$ cat config.mk
export PLATFORM = ihp-sg13g2
export DESIGN_NAME = pipeline_mem_ctrl
export DESIGN_NICKNAME = d
export VERILOG_FILES = /design/src/rtl/pipeline_pkg.sv /design/src/rtl/hazard_unit.sv /design/src/rtl/pipeline_mem_ctrl.sv
export SDC_FILE = /design/constraint.sdc
export NUM_CORES = 1
export LEC_CHECK = 0
export CAP_MARGIN = 40
export CORE_AREA = 35 35 98 101
export CTS_CLUSTER_SIZE = 5
export DETAILED_ROUTE_END_ITERATION = 8
export DIE_AREA = 0 0 133 136
export DONT_BUFFER_PORTS = 1
export PLACE_DENSITY_LB_ADDON = 0.15
export SLEW_MARGIN = 20
export SYNTH_ARGS = -nofsm -noshare
export SYNTH_HDL_FRONTEND = slang
export SYNTH_HIERARCHICAL = 1
export SYNTH_SLANG_ARGS = --single-unit
$ cat constraint.sdc
create_clock -name i_clk -period 1.1 [get_ports i_clk]
set_input_delay 0.055 -clock i_clk [delete_from_list [all_inputs] [get_ports i_clk]]
set_output_delay 0.055 -clock i_clk [all_outputs]
set_load 0.005 [all_outputs]
$ cat src/rtl/pipeline_pkg.sv
// Shared types for the pipeline memory-port sequencer: FSM state encoding
// and memory-port owner identifiers.
package pipeline_pkg;

    typedef enum logic [2:0] {
        IDLE     = 3'd0,
        D_WB_REQ = 3'd1,
        D_WB     = 3'd2,
        D_RD_REQ = 3'd3,
        D_RD     = 3'd4,
        I_RD_REQ = 3'd5,
        I_RD     = 3'd6,
        DONE     = 3'd7
    } t_mem_state;

    localparam logic OWNER_I = 1'b0;
    localparam logic OWNER_D = 1'b1;

    function automatic logic is_req_state(input t_mem_state s);
        return (s == D_WB_REQ) || (s == D_RD_REQ) || (s == I_RD_REQ);
    endfunction

endpackage

$ cat src/rtl/hazard_unit.sv
// Combinational stall/flush resolution for load-use hazards and taken
// branches, with overrides from the memory sequencer's cache activity.
module hazard_unit #(
    parameter int REG_ADDR_W = 5
) (
    input  logic                  i_d_active,
    input  logic                  i_i_active,
    input  logic                  i_load_instr_e,
    input  logic [REG_ADDR_W-1:0] i_rd_e,
    input  logic [REG_ADDR_W-1:0] i_rs1_d,
    input  logic [REG_ADDR_W-1:0] i_rs2_d,
    input  logic                  i_pc_src_e,
    output logic                  o_stall_f,
    output logic                  o_stall_d,
    output logic                  o_stall_e,
    output logic                  o_stall_m,
    output logic                  o_stall_w,
    output logic                  o_flush_d,
    output logic                  o_flush_e
);

    logic load_use;

    always_comb begin
        load_use = i_load_instr_e && (i_rd_e != '0) &&
                   ((i_rd_e == i_rs1_d) || (i_rd_e == i_rs2_d));

        o_stall_f = 1'b0;
        o_stall_d = 1'b0;
        o_stall_e = 1'b0;
        o_stall_m = 1'b0;
        o_stall_w = 1'b0;
        o_flush_d = 1'b0;
        o_flush_e = 1'b0;

        // A frozen M stage must keep E intact, so no flush may slip through.
        if (i_d_active) begin
            o_stall_f = 1'b1;
            o_stall_d = 1'b1;
            o_stall_e = 1'b1;
            o_stall_m = 1'b1;
            o_stall_w = 1'b1;
        end else begin
            o_stall_f = i_i_active;
            o_flush_d = i_i_active;
            if (i_pc_src_e) begin
                o_flush_d = 1'b1;
                o_flush_e = 1'b1;
            end else if (load_use) begin
                // D holds the dependent instruction, so it must not be bubbled.
                o_stall_f = 1'b1;
                o_stall_d = 1'b1;
                o_flush_e = 1'b1;
                o_flush_d = 1'b0;
            end
        end
    end

endmodule

$ cat src/rtl/pipeline_mem_ctrl.sv
// Memory-port sequencer for the 5-stage pipeline: arbitrates I/D cache line
// bursts on one external port and produces all per-stage stall/flush signals.
module pipeline_mem_ctrl
    import pipeline_pkg::*;
#(
    parameter int BEATS      = 8,
    parameter int REG_ADDR_W = 5
) (
    input  logic                     i_clk,
    input  logic                     i_arst,
    input  logic                     i_icache_miss,
    input  logic                     i_dcache_miss,
    input  logic                     i_dcache_dirty,
    input  logic                     i_load_instr_e,
    input  logic [REG_ADDR_W-1:0]    i_rd_e,
    input  logic [REG_ADDR_W-1:0]    i_rs1_d,
    input  logic [REG_ADDR_W-1:0]    i_rs2_d,
    input  logic                     i_pc_src_e,
    input  logic                     i_mem_ready,
    input  logic                     i_mem_valid,
    output logic                     o_mem_req,
    output logic                     o_mem_we,
    output logic                     o_mem_sel,
    output logic [$clog2(BEATS)-1:0] o_beat,
    output logic                     o_icache_fill,
    output logic                     o_dcache_fill,
    output logic                     o_stall_f,
    output logic                     o_stall_d,
    output logic                     o_stall_e,
    output logic                     o_stall_m,
    output logic                     o_stall_w,
    output logic                     o_flush_d,
    output logic                     o_flush_e
);

    localparam int BEAT_W = $clog2(BEATS);

    t_mem_state        state_q;
    logic [BEAT_W-1:0] beat_q;
    logic              owner_q;
    logic              req_q;
    logic              we_q;

    logic last_beat;
    logic busy;
    logic d_active;
    logic i_active;

    assign last_beat = (beat_q == BEAT_W'(BEATS - 1));

    always_ff @(posedge i_clk or negedge i_arst) begin
        if (!i_arst) begin
            state_q <= IDLE;
            beat_q  <= '0;
            owner_q <= OWNER_I;
            req_q   <= 1'b0;
            we_q    <= 1'b0;
        end else begin
            case (state_q)
                IDLE: begin
                    // The M-stage instruction is older, so D wins a tie.
                    if (i_dcache_miss) begin
                        owner_q <= OWNER_D;
                        req_q   <= 1'b1;
                        we_q    <= i_dcache_dirty;
                        state_q <= i_dcache_dirty ? D_WB_REQ : D_RD_REQ;
                    end else if (i_icache_miss) begin
                        owner_q <= OWNER_I;
                        req_q   <= 1'b1;
                        we_q    <= 1'b0;
                        state_q <= I_RD_REQ;
                    end
                end
                D_WB_REQ, D_RD_REQ, I_RD_REQ: begin
                    if (i_mem_ready) begin
                        req_q   <= 1'b0;
                        state_q <= (state_q == D_WB_REQ) ? D_WB :
                                   (state_q == D_RD_REQ) ? D_RD : I_RD;
                    end
                end
                D_WB, D_RD, I_RD: begin
                    if (i_mem_valid) begin
                        beat_q <= beat_q + BEAT_W'(1);
                        if (last_beat) begin
                            if (state_q == D_WB) begin
                                req_q   <= 1'b1;
                                we_q    <= 1'b0;
                                state_q <= D_RD_REQ;
                            end else begin
                                state_q <= DONE;
                            end
                        end
                    end
                end
                DONE:    state_q <= IDLE;
                default: state_q <= IDLE;
            endcase
        end
    end

    assign o_mem_req = req_q;
    assign o_mem_we  = we_q;
    assign o_mem_sel = owner_q;
    assign o_beat    = beat_q;

    assign o_dcache_fill = i_arst && (state_q == D_RD) && i_mem_valid && last_beat;
    assign o_icache_fill = i_arst && (state_q == I_RD) && i_mem_valid && last_beat;

    // Miss inputs count in IDLE so the pipeline freezes in the miss cycle itself.
    assign busy     = (state_q != IDLE) && (state_q != DONE);
    assign d_active = (busy && (owner_q == OWNER_D)) ||
                      ((state_q == IDLE) && i_dcache_miss);
    assign i_active = (busy && (owner_q == OWNER_I)) ||
                      ((state_q == IDLE) && i_icache_miss && !i_dcache_miss);

    logic hz_stall_f, hz_stall_d, hz_stall_e, hz_stall_m, hz_stall_w;
    logic hz_flush_d, hz_flush_e;

    hazard_unit #(
        .REG_ADDR_W(REG_ADDR_W)
    ) u_hazard (
        .i_d_active     (d_active),
        .i_i_active     (i_active),
        .i_load_instr_e (i_load_instr_e),
        .i_rd_e         (i_rd_e),
        .i_rs1_d        (i_rs1_d),
        .i_rs2_d        (i_rs2_d),
        .i_pc_src_e     (i_pc_src_e),
        .o_stall_f      (hz_stall_f),
        .o_stall_d      (hz_stall_d),
        .o_stall_e      (hz_stall_e),
        .o_stall_m      (hz_stall_m),
        .o_stall_w      (hz_stall_w),
        .o_flush_d      (hz_flush_d),
        .o_flush_e      (hz_flush_e)
    );

    assign o_stall_f = i_arst && hz_stall_f;
    assign o_stall_d = i_arst && hz_stall_d;
    assign o_stall_e = i_arst && hz_stall_e;
    assign o_stall_m = i_arst && hz_stall_m;
    assign o_stall_w = i_arst && hz_stall_w;
    assign o_flush_d = i_arst && hz_flush_d;
    assign o_flush_e = i_arst && hz_flush_e;

    a_req_only_in_req: assert property (@(posedge i_clk) disable iff (!i_arst)
        o_mem_req |-> is_req_state(state_q));
    a_fills_exclusive: assert property (@(posedge i_clk) disable iff (!i_arst)
        !(o_icache_fill && o_dcache_fill));
    a_flush_stall_excl: assert property (@(posedge i_clk) disable iff (!i_arst)
        !(o_flush_d && o_stall_d) && !(o_flush_e && o_stall_e));

endmodule
$ cat ihp-sg13g2_excerpts/config.mk
# Some lines of ihp-sg13g2/config.mk
# A value set with ?= is a default, which the design's own settings replace.
export DONT_USE_CELLS += \
sg13g2_lgcp_1 \
sg13g2_sighold \
sg13g2_slgcp_1 \
sg13g2_dfrbp_2
export CORE_MARGIN ?= 17.5
export PLACE_DENSITY ?= 0.65
export MIN_ROUTING_LAYER    ?= Metal2
export MAX_ROUTING_LAYER    ?= Metal5
$ cat ihp-sg13g2_excerpts/tech.lef
# Some lines of ihp-sg13g2/lef/sg13g2_tech.lef
LAYER Metal2
  TYPE ROUTING ;
  DIRECTION VERTICAL ;
  PITCH 0.48 ;
  WIDTH 0.20 ;
END Metal2
LAYER Metal3
  TYPE ROUTING ;
  DIRECTION HORIZONTAL ;
  PITCH 0.42 ;
  WIDTH 0.20 ;
END Metal3
LAYER Metal4
  TYPE ROUTING ;
  DIRECTION VERTICAL ;
  PITCH 0.48 ;
  WIDTH 0.20 ;
END Metal4
LAYER Metal5
  TYPE ROUTING ;
  DIRECTION HORIZONTAL ;
  PITCH 0.42 ;
  WIDTH 0.20 ;
END Metal5
# Some lines of ihp-sg13g2/lef/sg13g2_stdcell.lef
SITE CoreSite
  CLASS CORE ;
  SIZE 0.48 BY 3.78 ;
END CoreSite
$ cat ihp-sg13g2_excerpts/setRC.tcl
# Some lines of ihp-sg13g2/setRC.tcl
# Resistance in kohm and capacitance in pF, per um of wire. Final timing uses extracted values instead.
set_layer_rc -layer Metal2 -resistance 2.53519E-03 -capacitance 1.69121E-04
set_layer_rc -layer Metal3 -resistance 1.54329E-03 -capacitance 1.82832E-04
set_layer_rc -layer Metal4 -resistance 6.31424E-04 -capacitance 1.66454E-04
set_layer_rc -layer Metal5 -resistance 6.84051E-04 -capacitance 8.57431E-05
set_wire_rc -signal -resistance 2.07259E-03 -capacitance 1.73072E-04
set_wire_rc -clock -resistance 2.48603E-03 -capacitance 1.44812E-04
$ cat ihp-sg13g2_excerpts/cells.lib
/* Excerpt of the cell library that the flow read, with its values unchanged. It holds, for a
   selection of cell families, the type with the most instances after synthesis (run 1). Some cells
   of the worst setup path after synthesis (run 1) are included. Delay tables are given for some
   arcs of that path. Of an arc's conditions, only those that set its delay on the path are kept.
   Further tables are examples, with their first few index points only. Everything else is left out.
   */
/* ihp-sg13g2/lib/sg13g2_stdcell_typ_1p20V_25C.lib */
library (sg13g2_stdcell_typ_1p20V_25C) {
  delay_model : table_lookup;
  capacitive_load_unit (1,pf);
  leakage_power_unit : "1pW";
  time_unit : "1ns";
  voltage_unit : "1V";
  input_threshold_pct_fall : 50;
  input_threshold_pct_rise : 50;
  nom_temperature : 25;
  nom_voltage : 1.2;
  output_threshold_pct_fall : 50;
  output_threshold_pct_rise : 50;
  slew_lower_threshold_pct_fall : 20;
  slew_lower_threshold_pct_rise : 20;
  slew_upper_threshold_pct_fall : 80;
  slew_upper_threshold_pct_rise : 80;
  operating_conditions (sg13g2_stdcell_typ_1p20V_25C) {
    process : 1;
    temperature : 25;
    voltage : 1.2;
  }
  lu_table_template (TIMING_DELAY_7x7ds1) {
    variable_1 : input_net_transition;
    variable_2 : total_output_net_capacitance;
  }
  power_lut_template (passive_POWER_7x1ds1) {
    variable_1 : input_transition_time;
  }
  cell (sg13g2_a21oi_1) {
    area : 9.072;
    pin (Y) {
      direction : "output";
      function : "!((A1*A2)+B1)";
      timing () {
        related_pin : "B1";
        timing_sense : negative_unate;
        timing_type : combinational;
        when : "(A1 * !A2)";
        cell_fall (TIMING_DELAY_7x7ds1) {
          index_1 ("0.0186, 0.0966, 0.174, 0.3294, 0.6408, 1.263, 2.5074");
          index_2 ("0.001, 0.0234, 0.039, 0.0648, 0.108, 0.18, 0.3");
          values ( \
            "0.0222611, 0.0743531, 0.10908, 0.166455, 0.262454, 0.422416, 0.68893", \
            "0.0440485, 0.120523, 0.158282, 0.216673, 0.31273, 0.47274, 0.739557", \
            "0.0556424, 0.155019, 0.199287, 0.263072, 0.361697, 0.521813, 0.78804", \
            "0.0705636, 0.206756, 0.263456, 0.340963, 0.451861, 0.618426, 0.885465", \
            "0.0902977, 0.282609, 0.35997, 0.462048, 0.600134, 0.793414, 1.07854", \
            "0.11463, 0.387467, 0.498386, 0.638619, 0.826027, 1.07259, 1.41312", \
            "0.142128, 0.521548, 0.682962, 0.887897, 1.14802, 1.48885, 1.93339" \
          );
        }
      }
    }
    pin (A1) {
      direction : "input";
      capacitance : 0.00301392;
    }
    pin (A2) {
      direction : "input";
      capacitance : 0.00304949;
    }
    pin (B1) {
      direction : "input";
      capacitance : 0.00287829;
    }
  }
  cell (sg13g2_and2_1) {
    area : 9.072;
    cell_leakage_power : 137.61;
    pin (X) {
      direction : "output";
      function : "(A*B)";
    }
    pin (A) {
      direction : "input";
      capacitance : 0.00254256;
    }
    pin (B) {
      direction : "input";
      capacitance : 0.00253612;
    }
  }
  cell (sg13g2_dfrbpq_1) {
    area : 48.9888;
    cell_leakage_power : 510.516;
    pin (Q) {
      direction : "output";
      function : "IQ";
      timing () {
        related_pin : "CLK";
        timing_sense : non_unate;
        timing_type : rising_edge;
        cell_fall (TIMING_DELAY_7x7ds1) {
          index_1 ("0.0186, 0.0966, 0.174, 0.3294, 0.6408, 1.263, 2.5074");
          index_2 ("0.001, 0.0234, 0.039, 0.0648, 0.108, 0.18, 0.3");
          values ( \
            "0.154285, 0.209118, 0.243731, 0.300859, 0.396453, 0.555453, 0.820278", \
            "0.191894, 0.246853, 0.281603, 0.338701, 0.434144, 0.593605, 0.857955", \
            "0.217177, 0.272107, 0.306819, 0.363899, 0.459339, 0.618299, 0.883161", \
            "0.253708, 0.308658, 0.343414, 0.400468, 0.495945, 0.654813, 0.919667", \
            "0.304544, 0.359502, 0.394272, 0.451322, 0.546755, 0.705678, 0.97054", \
            "0.373717, 0.428682, 0.463415, 0.520528, 0.615938, 0.774976, 1.03977", \
            "0.460282, 0.51517, 0.549932, 0.607023, 0.702482, 0.861511, 1.12629" \
          );
        }
      }
    }
    pin (CLK) {
      direction : "input";
      capacitance : 0.00276968;
      internal_power () {
        rise_power (passive_POWER_7x1ds1) {
          index_1 ("0.0186, 0.0966, 0.174");
          values ( \
            "0.0110468, 0.0106605, 0.0106869" \
          );
        }
      }
    }
    pin (D) {
      direction : "input";
      capacitance : 0.00141962;
    }
    pin (RESET_B) {
      direction : "input";
      capacitance : 0.00508666;
    }
    ff (IQ,IQN) {
      clear : "RESET_B'";
      clocked_on : "CLK";
      next_state : "D";
    }
  }
  cell (sg13g2_or3_1) {
    area : 12.7008;
    pin (X) {
      direction : "output";
      function : "(A+B+C)";
      timing () {
        related_pin : "A";
        timing_sense : positive_unate;
        timing_type : combinational;
        cell_fall (TIMING_DELAY_7x7ds1) {
          index_1 ("0.0186, 0.0966, 0.174, 0.3294, 0.6408, 1.263, 2.5074");
          index_2 ("0.001, 0.0234, 0.039, 0.0648, 0.108, 0.18, 0.3");
          values ( \
            "0.132965, 0.207909, 0.245782, 0.305111, 0.401713, 0.561634, 0.828192", \
            "0.159973, 0.235072, 0.273302, 0.332383, 0.429097, 0.589222, 0.855583", \
            "0.178827, 0.255109, 0.293378, 0.352727, 0.449475, 0.60967, 0.876495", \
            "0.206622, 0.286128, 0.324857, 0.384753, 0.481679, 0.642128, 0.908467", \
            "0.24427, 0.330144, 0.37013, 0.430836, 0.528326, 0.689079, 0.955634", \
            "0.289258, 0.387902, 0.430569, 0.492616, 0.591322, 0.751431, 1.01868", \
            "0.342983, 0.462711, 0.511699, 0.57969, 0.682165, 0.843963, 1.11106" \
          );
        }
      }
    }
    pin (A) {
      direction : "input";
      capacitance : 0.00259423;
    }
    pin (B) {
      direction : "input";
      capacitance : 0.00252763;
    }
    pin (C) {
      direction : "input";
      capacitance : 0.00240308;
    }
  }
  cell (sg13g2_xor2_1) {
    area : 14.5152;
    cell_leakage_power : 184.817;
    pin (X) {
      direction : "output";
      function : "(A^B)";
    }
    pin (A) {
      direction : "input";
      capacitance : 0.00574527;
    }
    pin (B) {
      direction : "input";
      capacitance : 0.00513561;
    }
  }
}
# --- Cells and area after synthesis (run 1), for the excerpt's cell types ---
synth_cell_usage:
  columns: ["cell", "count", "total_area_um2"]
  rows:
  - ["xor2_1", 10, 145.2]
  - ["dfrbpq_1", 9, 440.9]
  - ["and2_1", 8, 72.6]
  - ["a21oi_1", 2, 18.1]
  - ["or3_1", 1, 12.7]
  - ["types not in the excerpt (25)", 69, 714.7]
  - ["total", 99, 1404.2]

# --- Slew, load and delay along the worst setup path after synthesis (run 1) ---
# No wires, ideal clock.
synth_path_start:
  path_kind: "register -> output"
  launch_clock_arrival_ns: 0.0000
synth_arcs:
  columns: ["cell", "arc", "edges", "input_transition_ns", "fanout", "load_cap_pF", "arc_delay_ns"]
  rows:
  - ["dfrbpq_1", "CLK -> Q", "rise -> fall", 0.0000, 2, 0.0094, 0.1658]
  - ["buf_4", "A -> X", "fall -> fall", 0.0386, 10, 0.0328, 0.0941]
  - ["nor3_1", "B -> Y", "fall -> rise", 0.0400, 4, 0.0125, 0.1806]
  - ["nand2b_1", "B -> Y", "rise -> fall", 0.1930, 1, 0.0031, 0.0897]
  - ["o21ai_1", "B1 -> Y", "fall -> rise", 0.0527, 1, 0.0030, 0.0441]
  - ["a21oi_1", "B1 -> Y", "rise -> fall", 0.0695, 7, 0.0177, 0.0871]
  - ["or3_1", "A -> X", "fall -> fall", 0.1320, 1, 0.0025, 0.1736]
  - ["and2_1", "B -> X", "fall -> fall", 0.0334, 1, 0.0050, 0.0784]
synth_capture:
  arrival_time_ns: 0.9134
  t_required_ns: 1.0450
  setup_slack_ns: 0.1316

==> impl_results.md, run 1 <==
- Sequential cell area fraction in the yosys report: 0.314
- Drt wl/cell: about 35 microns
- Critical path endpoint category: output pin
- Critical path class: flip-flop to output pin
- Ys flop type: dfrbpq_1
- DRC: 0
- Mapped Area: around 0.0014 sq mm
- Gr ovfl total: 0
- Core area: between 0.003 and 0.004 sq mm
- # IOs: 39
- Count leader, synth: xor2_1
- Final antenna-violating net count: 0
- IO buf count: 0
- # fillers: about 260
- Max Root-Sink Buffers: 2
- Ys Warns: 4
- Comb pwr share: 0.423
- Total die area: 0.0181 sq mm
- Vias per cell: 6.00
- Worst Tran Pin Value: between 200 and 250 ps
- Root Driver: buf_2
- Crit path required time: ~1000 ps
- Initial Util: 0.369
- First-pass GRT wire length: between 5 and 6 mm
- Register Area: 446 sq um
- Initial antenna violation count: 0
- Area Growth Syn to Fin: 6.33%
- Cells after DPL: 99
- Arrival time at the worst endpoint: 970 ps
- Die W: about 130 microns
- Peak supply drop: between 10 and 15 mV
- Worst-case clock skew: roughly 1.9 ps
- Commonest cells in the netlist: xor2_1, dfrbpq_1, and2_1
- Clk pin slew, worst setup/hold paths: 60 ps
- Synthesis-stage register bit count: 9
- Starting DRC count in detailed routing: 30
- Status: complete, no violations
- Hold Path End: o_mem_sel$_DFFE_PN0P_
- Die Ht: ~140 microns
- Total power: around 1.5 mW
- Fin. max-slew vios: 0
- Fin. Hold Viols: 0
- # Taps: 0
- Critical Path Start Type: flip-flop
- Vias post-DR: between 600 and 700
- Worst min path class: primary input to flip-flop
- Min-Delay Path Depth: 2
- Largest net degree at the start of global routing: 10
- Pwr dens: 1040 mW/mm^2
- Cell Int Power: a little over 1 mW
- TritonRoute pass-1 iters: 4
- # clock sinks: 9
- R2R Setup Slk: around 150 ps
- Ant diodes: 0
- GR Metal2 Demand/Resource: 0.0629
- # Max-Cap Violations: 0
- WL final: roughly 3.8 mm
- Synth area leaders: dfrbpq_1, xor2_1, and2_1
- Minimum clock period: 1020 ps
- Std cell rows: 16
- Sw Pwr: around 530 uW
- Gr usage total: 0.0282
- Vias in the first global route: ~700
- Fin worst setup slack: slightly below 80 ps
- Post-Syn Nets: 123
- Sequential Power Share: 0.492
- Final Core Density: 0.393
- Total clock buffers created by CTS: 3
- Hold_sp: i_dcache_miss
- Reg-to-reg endpoint: o_mem_we$_DFFE_PN0P_
- Dpl ws: about 150 ps
- Fmax: approximately 980 MHz
- Final setup viols: 0
- Period utilisation layout: 0.930
- RSZ-0062 raised after global routing: true
- Netlist cell types: 30
- R2R depth: 4
- Final Non-Filler Cells: 109
- Post-DP HPWL: 3.15 mm
- Mean Syn Cell Area: between 10 and 15 sq um
- Metal4 Track Usage GR: 0
- CTS tree: built
- Metal3 Usage GRT: 0.0510
- Slew headroom: 0.908
- Nets: approximately 130
- Area of the multi-input gates: between 800 and 900 sq um
- Share of cells above drive strength 1: 0.193
- Worst flop-to-flop path startpoint: o_beat[0]$_DFFE_PN0P_
- Switch share: 0.344
- Gate Count Post-Synth: 99
- Pleak: 146 nW
- Grt peak-use layer: Metal2
- Crit Path Max Fanout: 5
- Htree depth: 1
- Leading area contributor after synthesis: dfrbpq_1
- Max-fanout violation count: 0
- Clock latency on the worst-skew pair: around 160 ps
- Clock power frac: 0.085
- Area fraction of the dominant cell type after synthesis: 0.314
- GPL Wtd Cong: between 0.5 and 0.6
==> kinds of logic (layout without fill, tap and decap cells) <==
group                     Yosys count  count (layout)  share of synthesized area
AOI/OAI and AO/OA                  17              17                      0.130
xor gates and xnor gates           13              13                      0.134
buffers and inverters              11              21                     0.0672
DFF                                 9               9                      0.314
muxes                               1               1                     0.0129
and+or+nand+nor                    48              48                      0.341
==> state kept, by name (all words and copies together) (netlist names) <==
| register | count |
|---|---|
| o_mem_sel | 1 |
| o_mem_req | 1 |
| state_q | 3 |
| o_beat | 3 |
| o_mem_we | 1 |
==> area by class of cell <==
cell class | count | area share
Multi-Input combinational cell | 79 | 0.594
Timing Repair Buffer | 12 | 0.0668
Clock inverter | 1 | 0.00365
Inverter | 5 | 0.0182
Sequential cell | 9 | 0.299
Clock buffer | 3 | 0.0182
==> placed cells by master, fill, tap and decap left out, types with 2 or more instances in the layout <==
cell type  instances
a21o_1             3
a21oi_2            2
a22oi_1            4
and2_1             7
buf_1              9
buf_2              5
dfrbpq_1           6
dfrbpq_2           3
inv_1              6
nand2_1            6
nand2b_1           5
nand3_1            2
nand4_1            2
nor2_1             5
nor2b_1            3
nor3_1             4
nor3_2             5
o21ai_1            6
xnor2_1            3
xor2_1            10
==> worst max-delay path by stage <==
| stage | startpoint | endpoint | slack [ps] | cells past startpoint |
|---|---|---|---|---|
| 6_report | state_q[1]$_DFFE_PN0P_ | o_flush_d | 80 | 6 |
| 5_1_grt | state_q[1]$_DFFE_PN0P_ | o_flush_d | -10 | 6 |
| 2_1_floorplan | state_q[1]$_DFFE_PN0P_ | o_stall_f | 130 | 7 |
| 4_1_cts | state_q[2]$_DFFE_PN0P_ | o_flush_d | 6 | 6 |
| 3_5_place_dp | state_q[1]$_DFFE_PN0P_ | o_stall_f | 150 | 6 |
| 3_3_place_gp | state_q[1]$_DFFE_PN0P_ | o_stall_f | 160 | 6 |
==> power groups by stage <==
stage	clock network [mW]	logic [mW]	registers, mW
2_1_floorplan	0	0.544	0.720
3_3_place_gp	0	0.591	0.764
3_5_place_dp	0	0.596	0.766
4_1_cts	0.137	0.621	0.764
5_1_grt	0.150	0.732	0.784
6_report	0.131	0.655	0.761
==> critical path: stages (launching register included) <==
cell and delay [ps]:
dfrbpq_2 230, nor3_2 60, buf_2 80, a221oi_1 180
nor2_1 60, nor3_1 80, and2_2 130
==> layer usage <==
metal	share of wire	wire [microns]	vias up
Metal1	-	-	361
Metal2	0.50	1870	288
Metal3	0.49	1860	5
Metal4	0.011	42	0
Metal5	0	0	-
==> what timing repair did <==
| item | CTS | global route |
|---|---|---|
| pin swaps | 0 | 3 |
| endpoints found under the hold margin | 9 | 0 |
| gates resized for setup | 3 | 6 |
| setup buffers | 0 | 4 |
| hold buffers | 1 | 0 |
| setup endpoints to repair | 3 | 2 |
==> through the flow <==
step	hold WS (ps)	area [sq um]	TNS, ps
after floorplan	152	1400	0
after global placement	163	1380	0
after detailed placement	165	1380	0
after CTS	10.4	1440	0
after global routing	0.365	1490	-13.6
final	13.0	1490	0
No activity file was read; power rests on OpenSTA's default activity.
==> run 2, diff against run 1 <==
GPL_TIMING_DRIVEN = 0   (was default)
==> run 2 against run 1 <==
Net effect: the flow now finishes with violations (negative setup slack); global-route usage about the same; combinational power increased by 29%; sequential share of layout area decreased by 3.0 points; die area unchanged; largest power group is now combinational cells.
==> impl_results.md, run 2 (synthesis gave the netlist of run 1 again) <==
- Arrival time at the worst endpoint: 1050 ps (was 970 ps)
- GPL Wtd Cong: 0.541 (was 0.537)
- Max-fanout violation count: 0 (unchanged)
- Critical path class: flip-flop to output pin (unchanged)
- Crit Path Max Fanout: 7 (was 5)
- CP top delay family: simple AND/OR/NAND/NOR gates (unchanged)
- Pleak: 141 nW (was 146 nW)
- Failing checks: negative setup slack
- Register Area: 446 sq um (unchanged)
- Fin. max-slew vios: 0 (unchanged)
- IO buf count: 0 (unchanged)
- Worst min path class: primary input to flip-flop (unchanged)
- Gr ovfl total: 0 (unchanged)
- WL final: 3.82 mm (was 3.77 mm)
- Setup_tns: -14.3 ps (was 0 ps)
- Most common cell after layout, fill and taps aside: buf_1 (was xor2_1)
- Slew headroom: 0.925 (was 0.908)
- Root Driver: buf_2 (unchanged)
- Post-DP HPWL: 3.07 mm (was 3.15 mm)
- Period utilisation layout: 1.01 (was 0.930)
- Fin. Hold Viols: 0 (unchanged)
- Ant diodes: 0 (unchanged)
- Area of the multi-input gates: 914 sq um (was 887 sq um)
- Share of cells above drive strength 1: 0.250 (was 0.193)
- Initial antenna violation count: 0 (unchanged)
- Status: finished, violations left (was complete, no violations)
- CP peak stage delay: 210 ps (was 230 ps)
- Area Growth Syn to Fin: 18.1% (was 6.33%)
- Peak supply drop: 9.31 mV (was 10.8 mV)
- Fmax: 903 MHz (was 978 MHz)
- DRC: 0 (unchanged)
- Critical path endpoint category: output pin (unchanged)
- # clock sinks: 9 (unchanged)
- Vias post-DR: 693 (was 654)
- TritonRoute pass-1 iters: 4 (unchanged)
- Std cell rows: 16 (unchanged)
- Minimum clock period: 1110 ps (was 1020 ps)
- Starting DRC count in detailed routing: 30 (unchanged)
- Nets: 141 (was 134)
- Fin worst setup slack: -7.79 ps (was 77.2 ps)
- Worst Tran Pin Value: 188 ps (was 230 ps)
- Clock latency on the worst-skew pair: 170 ps (was 160 ps)
- Cell Chain, Critical Path: buf_16, nor3_2, nand2b_1, o21ai_1, a21oi_2, or3_1, and2_2 (was nor3_2, buf_2, a221oi_1, nor2_1, nor3_1, and2_2)
- CTS tree: built (unchanged)
- Vias per cell: 5.97 (was 6.00)
- Pwr dens: 1050 mW/mm^2 (was 1040 mW/mm^2)
- Final antenna-violating net count: 0 (unchanged)
- Total die area: 0.0181 sq mm (unchanged)
- First-pass GRT wire length: 5.31 mm (was 5.19 mm)
- Gr usage total: 0.0279 (was 0.0282)
- Worst-case clock skew: 12.7 ps (was 1.89 ps)
- Core area: 0.00380 sq mm (unchanged)
- Initial Util: 0.369 (unchanged)
- # IOs: 39 (unchanged)
- Die Ht: 136 microns (unchanged)
- Worst Path Buf+Inv: 1 (unchanged)
- Slowest cell on crit path: dfrbpq_2 (unchanged)
- Final Non-Filler Cells: 116 (was 109)
- RSZ-0062 raised after global routing: true (unchanged)
- Crit path required time: 1040 ps (about the same)
- # Taps: 0 (unchanged)
- Largest net degree at the start of global routing: 11 (was 10)
- Critical Path Start Type: flip-flop (unchanged)
- # fillers: 256 (was 264)
- Drt wl/cell: 32.9 microns (was 34.6 microns)
- Dpl ws: -154 ps (was 145 ps)
- Die W: 133 microns (unchanged)
- Commonest non-fill, non-tap cells in the layout: buf_1, xor2_1, nor3_2 (was xor2_1, buf_1, and2_1)
- Final Core Density: 0.436 (was 0.393)
- # Max-Cap Violations: 0 (unchanged)
- Htree depth: 1 (unchanged)
- Clk pin slew, worst setup/hold paths: 70 ps (was 60 ps)
- Final setup viols: 2 (was 0)
- Max Root-Sink Buffers: 2 (unchanged)
- Cells after DPL: 102 (was 99)
- Total clock buffers created by CTS: 3 (unchanged)
- Vias in the first global route: 721 (was 681)
-- run 2: per-layer routing --
layer	routed length [microns]	vias to the layer above	global-route usage
Metal1	-	377	-
Metal2	1920	306	0.0609
Metal3	1860	10	0.0516
Metal4	40	0	0
Metal5	0	-	0
-- run 2: power breakdown --
group | switching (mW) | internal, mW | total, mW
clock | 0.0787 | 0.0571 | 0.136
sequential | 0.113 | 0.650 | 0.764
combinational | 0.396 | 0.447 | 0.843
total | 0.588 | 1.15 | 1.74
-- run 2: path summary, 6_finish.rpt --
kind / slack [ps] / depth (start not counted) / start / to
hold / removal: 9 / 2 / i_dcache_miss / o_mem_sel$_DFFE_PN0P_
setup reg to reg: 100 / 4 / o_beat[0]$_DFFE_PN0P_ / o_mem_we$_DFFE_PN0P_
hold reg to reg: 320 / 1 / o_beat[1]$_DFFE_PN0P_ / o_beat[1]$_DFFE_PN0P_
min in group asynchronous: 480 / 1 / i_arst / state_q[2]$_DFFE_PN0P_
setup / recovery: -8 / 7 / state_q[2]$_DFFE_PN0P_ / o_stall_f
max in group asynchronous: 590 / 1 / i_arst / o_beat[1]$_DFFE_PN0P_
-- run 2: worst register-to-register path, stage by stage, from the launching register on --
cell and delay, ps:
dfrbpq_1 250, and3_2 190, a21oi_2 100, nor4_2 160, mux2_1 180
-- run 2: what timing repair did --
item / in CTS / in global routing
resized for setup: 16 / 8
endpoints found under the setup margin: 7 / 8
pin swaps: 5 / 7
setup buffers: 6 / 3
endpoints found under the hold margin: 6 / 0
hold buffers: 3 / 0
-- run 2: cell type report --
class,instances,share of cell area
Timing Repair Buffer,15,0.125
Buffer,4,0.0186
Sequential cell,9,0.269
Clock inverter,1,0.00328
Clock buffer,3,0.0164
Inverter,5,0.0164
Multi-Input combinational cell,79,0.551
-- run 2: metrics by stage --
step	total power [mW]	instance area (sq um)	hold WS (ps)
after floorplan	1.26	1400	152
after global placement	1.40	1400	164
after detailed placement	1.43	1430	166
after CTS	1.70	1600	11.8
after global routing	1.87	1660	4.95
final	1.74	1660	9.13
==> run 3, diff against run 2 <==
CORE_AREA = 25 25 88 91   (was 35 35 98 101)
DIE_AREA = 0 0 113 116   (was 0 0 133 136)
==> run 3 against run 2 <==
Net effect: the flow still finishes with violations (negative setup slack); clock skew decreased by 4.6 ps; first-iteration DRC count increased by 83%; hold slack improved by 7.2 ps; final cell count increased by 4.3%; routed wire length decreased by 6.7%; global-route usage increased by 1.0 points; sequential share of layout area decreased by 0.88 points; core utilization decreased by 0.85 points; die area decreased by 28%; worst setup slack improved by 1.7 ps; highest routed layer unchanged.
==> impl_results.md, run 3 (synthesis gave the netlist of run 1 again) <==
- CP peak stage delay: 210 ps (about the same)
- Final Non-Filler Cells: 121 (was 116)
- Crit path required time: 1040 ps (about the same)
- Critical path class: flip-flop to output pin (unchanged)
- Period utilisation layout: 1.01 (about the same)
- R2R Setup Slk: 130 ps (was 100 ps)
- GPL Wtd Cong: 0.516 (was 0.541)
- DRC: 0 (unchanged)
- Final setup viols: 1 (was 2)
- Die Ht: 116 microns (was 136 microns)
- Metal4 Track Usage GR: 0 (unchanged)
- Critical Path Start Type: flip-flop (unchanged)
- Commonest non-fill, non-tap cells in the layout: buf_1, xor2_1, nor3_2, and2_1 (was buf_1, xor2_1, nor3_2)
- Clock latency on the worst-skew pair: 160 ps (was 170 ps)
- Vias in the first global route: 789 (was 721)
- Pwr dens: 1070 mW/mm^2 (was 1050 mW/mm^2)
- Cell Chain, Critical Path: buf_8, nor3_2, nand2b_1, o21ai_1, a21oi_2, buf_1, nor2b_1, and2_2 (was buf_16, nor3_2, nand2b_1, o21ai_1, a21oi_2, or3_1, and2_2)
- Setup_tns: -6.09 ps (was -14.3 ps)
- Fin. Hold Viols: 0 (unchanged)
- Pleak: 152 nW (was 141 nW)
- Vias post-DR: 720 (was 693)
- Core area: 0.00401 sq mm (was 0.00380 sq mm)
- Fmax: 904 MHz (was 903 MHz)
- Total die area: 0.0131 sq mm (was 0.0181 sq mm)
- Initial antenna violation count: 0 (unchanged)
- First-pass GRT wire length: 5.30 mm (was 5.31 mm)
- Dpl ws: -144 ps (was -154 ps)
- Total clock buffers created by CTS: 3 (unchanged)
- Placement Cell Area: 0.00143 sq mm (unchanged)
- Post-DP HPWL: 2.72 mm (was 3.07 mm)
- Critical path endpoint category: output pin (unchanged)
- Fin worst setup slack: -6.09 ps (was -7.79 ps)
- Ant diodes: 0 (unchanged)
- RSZ-0062 raised after global routing: true (unchanged)
- Worst hold slack: 16.3 ps (was 9.13 ps)
- Clk pin slew, worst setup/hold paths: 60 ps (was 70 ps)
- Status: finished, violations left (unchanged)
- Most common cell after layout, fill and taps aside: buf_1 (unchanged)
- Share of cells above drive strength 1: 0.231 (was 0.250)
- Final Core Density: 0.428 (was 0.436)
- Max Root-Sink Buffers: 2 (unchanged)
- Starting DRC count in detailed routing: 55 (was 30)
- Root Driver: buf_2 (unchanged)
- # Max-Cap Violations: 0 (unchanged)
- Max-fanout violation count: 0 (unchanged)
- GR Metal2 Demand/Resource: 0.0840 (was 0.0609)
- Total power: 1.84 mW (was 1.74 mW)
- Slowest cell on crit path: dfrbpq_2 (unchanged)
- Gr usage total: 0.0381 (was 0.0279)
- Die W: 113 microns (was 133 microns)
- WL final: 3.57 mm (was 3.82 mm)
- Final instance area: 0.00171 sq mm (was 0.00166 sq mm)
- Peak supply drop: 7.82 mV (was 9.31 mV)
- Cells after DPL: 102 (unchanged)
- Worst min path class: primary input to flip-flop (unchanged)
- Failing checks: negative setup slack (unchanged)
- CTS tree: built (unchanged)
- Crit Path Max Fanout: 5 (was 7)
- Minimum clock period: 1110 ps (about the same)
- Largest net degree at the start of global routing: 11 (unchanged)
- Vias per cell: 5.95 (was 5.97)
- Slew headroom: 0.916 (was 0.925)
- Worst Tran Pin Value: 210 ps (was 188 ps)
- Initial Util: 0.350 (was 0.369)
- Worst-case clock skew: 8.06 ps (was 12.7 ps)
- Nets: 146 (was 141)
- Htree depth: 1 (unchanged)
- TritonRoute pass-1 iters: 4 (unchanged)
- Metal3 Usage GRT: 0.0694 (was 0.0516)
- Final antenna-violating net count: 0 (unchanged)
- Drt wl/cell: 29.5 microns (was 32.9 microns)
- # IOs: 39 (unchanged)
- Std cell rows: 17 (was 16)
- # fillers: 255 (was 256)
- Gr ovfl total: 0 (unchanged)
- # clock sinks: 9 (unchanged)
- Grt peak-use layer: Metal2 (unchanged)
- Arrival time at the worst endpoint: 1050 ps (about the same)
- Fin. max-slew vios: 0 (unchanged)
- IO buf count: 0 (unchanged)
- Area Growth Syn to Fin: 22.1% (was 18.1%)
- # Taps: 0 (unchanged)
==> run 3: cell types whose count changed in the layout (fill, tap and decap cells not counted), sizes merged <==
| cell | before | now |
|---|---|---|
| buf | 19 | 24 |
==> run 3: what timing repair did <==
item	in CTS	in global routing
hold buffers	3	0
setup buffers	9	5
setup endpoints to repair	7	9
gates resized for setup	15	9
cloned	0	0
pin swaps	9	7
hold endpoints to repair	7	0
==> run 3: area by class of cell <==
class | instances | area (sq um) | share of cell area
multi-input combinational | 79 | 909 | 0.530
sequential | 9 | 446 | 0.260
timing repair buffer | 19 | 247 | 0.144
buffer | 5 | 52.6 | 0.0307
clock buffer | 3 | 27.2 | 0.0159
inverter | 5 | 27.2 | 0.0159
clock inverter | 1 | 5.44 | 0.00317
==> run 3: final timing paths <==
| check | cells past startpoint | startpoint | end |
|---|---|---|---|
| max in group asynchronous | 1 | i_arst | state_q[2]$_DFFE_PN0P_ |
| max | 8 | state_q[0]$_DFFE_PN0P_ | o_flush_e |
| max reg2reg | 4 | o_beat[0]$_DFFE_PN0P_ | o_mem_we$_DFFE_PN0P_ |
| min | 2 | i_dcache_miss | o_mem_sel$_DFFE_PN0P_ |
| min in group asynchronous | 1 | i_arst | state_q[1]$_DFFE_PN0P_ |
| min reg2reg | 1 | o_beat[1]$_DFFE_PN0P_ | o_beat[1]$_DFFE_PN0P_ |
==> run 3: worst max-delay path: cells and delay by family, from the launching register on <==
family | cells | cell delay, ps
flip-flops | 1 | 210
AO/OA/AOI/OAI | 2 | 150
AND/OR/NAND/NOR | 4 | 360
buffers and inverters | 2 | 170
==> run 3: where the power goes <==
part | switching [mW] | internal [mW]
clock | 0.0767 | 0.0571
sequential | 0.106 | 0.651
combinational | 0.422 | 0.531
total | 0.604 | 1.24
==> run 3: metal layers <==
metal   wire, microns  vias up
Metal4             26        0
Metal1              -      385
Metal3           1760        6
Metal2           1780      329
Metal5              0        -
